`src/rtl/pingpong_stream_router.sv`:
```
// Ping-pong bank writer: turns a valid/ready pixel stream into registered demux data/select
// plus per-bank write strobes, filling two banks alternately in blocks of BLOCK_LEN pixels.
module pingpong_stream_router #(
  parameter int DATA_WIDTH = 8,
  parameter int BLOCK_LEN  = 784,
  parameter int ADDR_WIDTH = 10
) (
  input  logic                  clk,
  input  logic                  reset,
  input  logic [DATA_WIDTH-1:0] din,
  input  logic                  din_valid,
  output logic                  din_ready,
  input  logic                  bank_release_1,
  input  logic                  bank_release_2,
  output logic [DATA_WIDTH-1:0] dout,
  output logic                  sel,
  output logic                  wr_en_1,
  output logic                  wr_en_2,
  output logic [ADDR_WIDTH-1:0] wr_addr,
  output logic                  bank_full_1,
  output logic                  bank_full_2,
  output logic                  block_done
);

  typedef enum logic {FILL = 1'b0, STALL = 1'b1} state_t;

  localparam logic [ADDR_WIDTH-1:0] LAST = ADDR_WIDTH'(BLOCK_LEN - 1);

  state_t                  state_q, state_d;
  logic                    tgt_q, tgt_d;
  logic [ADDR_WIDTH-1:0]   cnt_q, cnt_d;
  logic [1:0]              full_q, full_d;
  logic [DATA_WIDTH-1:0]   dout_q, dout_d;
  logic                    sel_q, sel_d;
  logic [1:0]              wr_en_q, wr_en_d;
  logic [ADDR_WIDTH-1:0]   wr_addr_q, wr_addr_d;
  logic                    done_q, done_d;
  logic [1:0]              rel;
  logic                    accept;

  assign rel       = {bank_release_2, bank_release_1};
  // Pure decode of registered state; reset gating keeps upstream from handing off beats mid-reset.
  assign din_ready = (state_q == FILL) && !reset;
  assign accept    = din_valid && din_ready;

  always_comb begin
    state_d   = state_q;
    tgt_d     = tgt_q;
    cnt_d     = cnt_q;
    full_d    = full_q & ~rel;
    dout_d    = dout_q;
    sel_d     = sel_q;
    wr_addr_d = wr_addr_q;
    wr_en_d   = 2'b00;
    done_d    = 1'b0;
    case (state_q)
      FILL: begin
        if (accept) begin
          dout_d    = din;
          sel_d     = tgt_q;
          wr_addr_d = cnt_q;
          wr_en_d   = tgt_q ? 2'b10 : 2'b01;
          if (cnt_q == LAST) begin
            // Releases already folded into full_d, so a same-cycle release avoids the stall.
            cnt_d         = '0;
            full_d[tgt_q] = 1'b1;
            done_d        = 1'b1;
            tgt_d         = ~tgt_q;
            if (full_d[~tgt_q]) state_d = STALL;
          end else begin
            cnt_d = cnt_q + 1'b1;
          end
        end
      end
      STALL: begin
        if (!full_d[tgt_q]) state_d = FILL;
      end
      default: state_d = FILL;
    endcase
  end

  always_ff @(posedge clk) begin
    if (reset) begin
      state_q   <= FILL;
      tgt_q     <= 1'b0;
      cnt_q     <= '0;
      full_q    <= 2'b00;
      dout_q    <= '0;
      sel_q     <= 1'b0;
      wr_en_q   <= 2'b00;
      wr_addr_q <= '0;
      done_q    <= 1'b0;
    end else begin
      state_q   <= state_d;
      tgt_q     <= tgt_d;
      cnt_q     <= cnt_d;
      full_q    <= full_d;
      dout_q    <= dout_d;
      sel_q     <= sel_d;
      wr_en_q   <= wr_en_d;
      wr_addr_q <= wr_addr_d;
      done_q    <= done_d;
    end
  end

  assign dout        = dout_q;
  assign sel         = sel_q;
  assign wr_en_1     = wr_en_q[0];
  assign wr_en_2     = wr_en_q[1];
  assign wr_addr     = wr_addr_q;
  assign block_done  = done_q;
  assign bank_full_1 = full_q[0];
  assign bank_full_2 = full_q[1];

endmodule

```
`config.mk`:
```
export PLATFORM = ihp-sg13g2
export DESIGN_NAME = pingpong_stream_router
export DESIGN_NICKNAME = d
export VERILOG_FILES = /design/src/rtl/pingpong_stream_router.sv
export SDC_FILE = /design/constraint.sdc
export NUM_CORES = 1
export LEC_CHECK = 0
export BUFFER_PORTS_ARGS = -buffer_cell sg13g2_buf_2
export CAP_MARGIN = 25
export CORE_UTILIZATION = 45
export DETAILED_ROUTE_END_ITERATION = 12
export GPL_ROUTABILITY_DRIVEN = 0
export GPL_TIMING_DRIVEN = 0
export PLACE_DENSITY = 0.72
export SYNTH_ARGS = -nofsm -noshare
export SYNTH_HDL_FRONTEND = slang
export SYNTH_SLANG_ARGS = --single-unit
```
`constraint.sdc`:
```
create_clock -name clk -period 0.9 [get_ports clk]
set_input_delay 0.09 -clock clk [delete_from_list [all_inputs] [get_ports clk]]
set_output_delay 0.09 -clock clk [all_outputs]
set_load 0.01 [all_outputs]
```
## Word-level counts from Yosys, hierarchy flattened

Cells that the tools add are included.

- Word-level logic and storage cells: 44
- Output and inout bits: 25
- Input port bits: 13
- Register bits after elaboration: 36

- Equal/unequal tests: 1
- Reduce and logical (&&, ||, !) cells: 7
- Magnitude comparators: 3
- Add/sub/neg operators: 1
- Bitwise logic cells: 6
- Muxes and demuxes: 17

Operators by type and width:

| cell | number |
|---|---|
| $add A10 B1 Y10 const B | 1 |
| $eq A10 B10 Y1 const B | 1 |
| $mux W1 | 10 |
| $mux W10 | 1 |
| $mux W2 | 4 |
| $lt A1 B2 Y1 const B | 2 |
| $logic_and A1 B1 Y1 | 3 |
| $not A1 Y1 | 3 |
| $reduce_and A3 Y1 | 1 |
| $reduce_or A3 Y1 | 1 |
| $and A2 B2 Y2 | 1 |
| $not A2 Y2 | 1 |
| $or A2 B2 Y2 | 1 |
| $pmux W1 S2 | 1 |
| $reduce_and A2 Y1 | 1 |
| $demux W1 S1 | 1 |
| $ge A1 B1 Y1 const B | 1 |
| $logic_not A1 Y1 | 1 |

## Logic depth before layout (Yosys ltp)

- Depth in word-level cells: 11
- Depth in mapped cells: 7
- Depth with buffers taken out: 4

## Worst setup path before layout

Ideal clock, no wire load.

- Path kind: register to register
- Start point: register cnt_q[1]
- End point: register state_q
- Library setup time: 0.117 ns
- Clock period less this slack: 1.011 ns
- Cell stages (with the launch flop): 5
- Arrival: 0.895 ns
- Setup slack: -0.111 ns
- Data required time: 0.783 ns
- Path buffers: 0
- Cells stage by stage: dfrbpq_1 and4_1 nand4_1 nor4_1 or4_1

- Longest elaborated chain between the ends: 4

Ends and longest elaborated chain:

| element | RTL line | source |
|---|---|---|
| start, declared | 31 | `logic [ADDR_WIDTH-1:0] cnt_q, cnt_d;` |
| start signal, assigned | 96 | `cnt_q <= cnt_d;` |
| $eq A10 B10 Y1 | 63 | `if (cnt_q == LAST) begin` |
| $mux W1 | 63 |  |
| $mux W1 | 58 | `if (accept) begin` |
| $pmux W1 S2 | 56 | `case (state_q)` |
| end signal, assigned | 94 | `state_q <= state_d;` |
| end, declared | 29 | `state_t state_q, state_d;` |

Every way passes these cells.
A chain may end at the register's enable or synchronous reset.

## Final worst setup path

- Start point: register state_q
- End point: register cnt_q[5]

- Longest elaborated chain between the ends: 4

Ends and longest elaborated chain:

| element | RTL line | source |
|---|---|---|
| $not A1 Y1 (no source line) (*) | - |  |
| $logic_and A1 B1 Y1 | 43 | `assign din_ready = (state_q == FILL) && !reset;` |
| $logic_and A1 B1 Y1 | 44 | `assign accept = din_valid && din_ready;` |
| $reduce_and A2 Y1 (no source line) (*) | - |  |

Every way passes the cells marked *; elsewhere a longest branch is shown, timed or not.

==> impl_metrics.env <==
export IMPL_cts_sinks=36
export IMPL_ys_types=24
export IMPL_crit_type="flop to flop"
export IMPL_startpoint="state_q$_SDFF_PP0_"
export IMPL_placed_cells=246
export IMPL_first_global_vias=1490
export IMPL_slew_headroom=0.934
export IMPL_fin_ws_ns=-0.0683
export IMPL_routedWlPerCell_um=21.4
export IMPL_antenna_cells=0
export IMPL_fmax_mhz=1030
export IMPL_vdd_drop_max_uv=4160
export IMPL_final_setup_tns_ns=-0.653
export IMPL_synth_area_leaders="dfrbpq_1 (60%), nand2_1 (6.6%), o21ai_1 (5.8%)"
export IMPL_taps=0
export IMPL_syn_area_per_cell_um2=17.7
export IMPL_worstPathRequired_ns=1.00
export IMPL_cp_cell_sequence="nor2_2 -> buf_8 -> nand4_1 -> buf_2 -> buf_8 -> or3_1 -> a21oi_2"
export IMPL_clock_skew_final_ns=0.00436
export IMPL_drc=0
export IMPL_clock_latency_ns=0.22
export IMPL_cpMostUsedCell="buf_8"
export IMPL_track_usage=0.0640
export IMPL_clock_path_buffers=2
export IMPL_numCtsBuffers=9
export IMPL_r2r_end="cnt_q[5]$_SDFFE_PP0P_"
export IMPL_dominantRegCellSynth="dfrbpq_1"
export IMPL_start_kind="flop"
export IMPL_die_w_um=116
export IMPL_postPlaceCellArea_um2=3610
export IMPL_drtIter0Drc=102
export IMPL_yosys_warnings=1
export IMPL_final_area_um2=4470
export IMPL_postSynthCellCount=167
export IMPL_die_y_um=116
export IMPL_place_hpwl_um=4000
export IMPL_cts_tree="built"
export IMPL_layout_min_cycle_time_ns=0.968
export IMPL_ios=38
export IMPL_grt_pass1_wl_um=9560
export IMPL_start_util=0.463
export IMPL_rows=21
export IMPL_cts_htree_levels=3
export IMPL_drt_pre_antenna_iters=4
export IMPL_critPathCapture="cnt_q[5]$_SDFFE_PP0P_"
export IMPL_ant_nets=0
export IMPL_ys_seq_area_frac=0.595
export IMPL_synth_commonest_cells="dfrbpq_1 (36), nand2_1 (27), o21ai_1 (19), nand2b_1 (16), a21oi_1 (15)"
export IMPL_powerDensity_nw_per_um2=730
export IMPL_place_worst_setup_slack_ns=-0.436
export IMPL_coreArea_um2=6400
export IMPL_grt_max_degree=9
export IMPL_synth_top_area_frac=0.595
export IMPL_endpoint_kind="flop"
export IMPL_r2r_worst_path_cells=7
export IMPL_path_delay_family="simple AND/OR/NAND/NOR gates"
export IMPL_slowest_delay_ns=0.19
export IMPL_instances_no_fill=297
export IMPL_worst_slew_pin_slew_ns=0.166
export IMPL_viasPerCell=5.09
export IMPL_crit_arrival_ns=1.07
export IMPL_grt_overflow_total=0
export IMPL_syn_to_final_growth_pct=50.8
export IMPL_synth_seq_cells=36
export IMPL_dieArea_um2=13500
export IMPL_drt_total_wl_um=6340
export IMPL_violations="setup timing"
export IMPL_yosys_area_top_type="dfrbpq_1"
export IMPL_cp_depth=7
export IMPL_fanout_violations=0
export IMPL_antenna_found_initial=0
export IMPL_cts_hold_buffers=0
export IMPL_clk_pin_slew_ns=0.04
export IMPL_reg2reg_setup_slack_ns=-0.07
export IMPL_final_util=0.698
export IMPL_setup_viol=20
export IMPL_portBuffers=36
export IMPL_final_layout_size_suffix_gt1_frac=0.370
export IMPL_syn_area_um2=2960
export IMPL_cts_root_buf="buf_4"
export IMPL_synth_most_common_cell="dfrbpq_1"
export IMPL_hold_path_class="primary input to flop"
export IMPL_cp_slowest_cell="dfrbpq_2"
export IMPL_rsz0062_at_grt="yes"
export IMPL_worstPathMaxFanout=8
export IMPL_finalHoldViolations=0
export IMPL_worst_path_buf_inv=3
export IMPL_nets=305
export IMPL_finalCritPeriodShare=1.08
export IMPL_p_leak_nw=151
export IMPL_status="finished with violations"
export IMPL_maxSlewViolCount=0
export IMPL_r2r_start="state_q$_SDFF_PP0_"
export IMPL_via_count=1512
export IMPL_cap_violations=0
[cell type report]
cell class	instances	area (um^2)
Buffer	7	102
Clock buffer	12	152
Clock inverter	4	21.8
Fill cell	316	1930
Inverter	6	32.7
Multi-Input combinational cell	115	1240
Sequential cell	36	1780
Tie cell	36	261
Timing Repair Buffer	81	878
[state kept, by name, summed over array words and instances (netlist names)]
register,flops
wr_en_q,2
wr_addr,10
block_done,1
state_q,1
sel,1
tgt_q,1
cnt_q,10
dout,8
full_q,2
[metrics by stage]
stage / hold WS (ns) / total power, W
floorplan: 0.186 / 0.00232
global placement: 0.251 / 0.00238
detailed placement: 0.254 / 0.00239
CTS: 0.0146 / 0.00324
global route: 0.00927 / 0.00337
finish: 0.0216 / 0.00326
[metal layers]
metal	GRT usage	vias up	share of wire	wire length, um
Metal4	0.000351	0	0.031	196
Metal1	-	822	-	-
Metal2	0.174	649	0.56	3560
Metal5	0	-	0	0
Metal3	0.0928	41	0.41	2580
[where the power goes]
part	internal [W]	switching, W	total (W)
Combinational	0.000126	0.000114	0.000240
Sequential	0.00220	0.0000105	0.00221
Clock	0.000417	0.000392	0.000809
Total	0.00274	0.000516	0.00326
[worst min path at each step]
stage                      endpoint    from  depth (start not counted)
2_1_floorplan  dout[0]$_SDFFE_PP0P_  din[0]                          2
3_3_place_gp   dout[2]$_SDFFE_PP0P_  din[2]                          3
3_5_place_dp   dout[1]$_SDFFE_PP0P_  din[1]                          3
4_1_cts        dout[7]$_SDFFE_PP0P_  din[7]                          3
5_1_grt        dout[7]$_SDFFE_PP0P_  din[7]                          3
6_report       dout[7]$_SDFFE_PP0P_  din[7]                          3
[what timing repair did]
action	CTS	global route
pin swaps	21	15
setup buffers	25	18
hold endpoints to repair	0	0
gates resized for setup	44	25
endpoints found under the setup margin	32	34
[placed cells by master, fill, tap and decap left out, types with 2 or more instances in the layout]
master,instances
buf_2,45
tiehi,36
buf_1,33
dfrbpq_1,27
nand2_2,20
o21ai_1,19
nand2b_1,16
buf_4,11
inv_1,10
dfrbpq_2,9
buf_8,8
a21oi_1,8
nand2_1,7
a21oi_2,7
nor2_1,5
or3_1,5
nor4_2,4
nand4_1,4
nand3_1,3
xor2_1,3
buf_16,3
and4_1,2
nand3b_1,2
nor4_1,2
xnor2_1,2
[worst min-delay path: stages]
cell and delay (ns):
buf_2 0.06, nand2_2 0.03, o21ai_1 0.03
[cells by family after synthesis]
| group | synth area share |
|---|---|
| buffers and inverters | 0.0386 |
| other | 0.00245 |
| AOI/OAI and AO/OA | 0.104 |
| xor gates and xnor gates | 0.0245 |
| and+or+nand+nor | 0.235 |
| DFF | 0.595 |
Power figures use the tool's default switching activity.
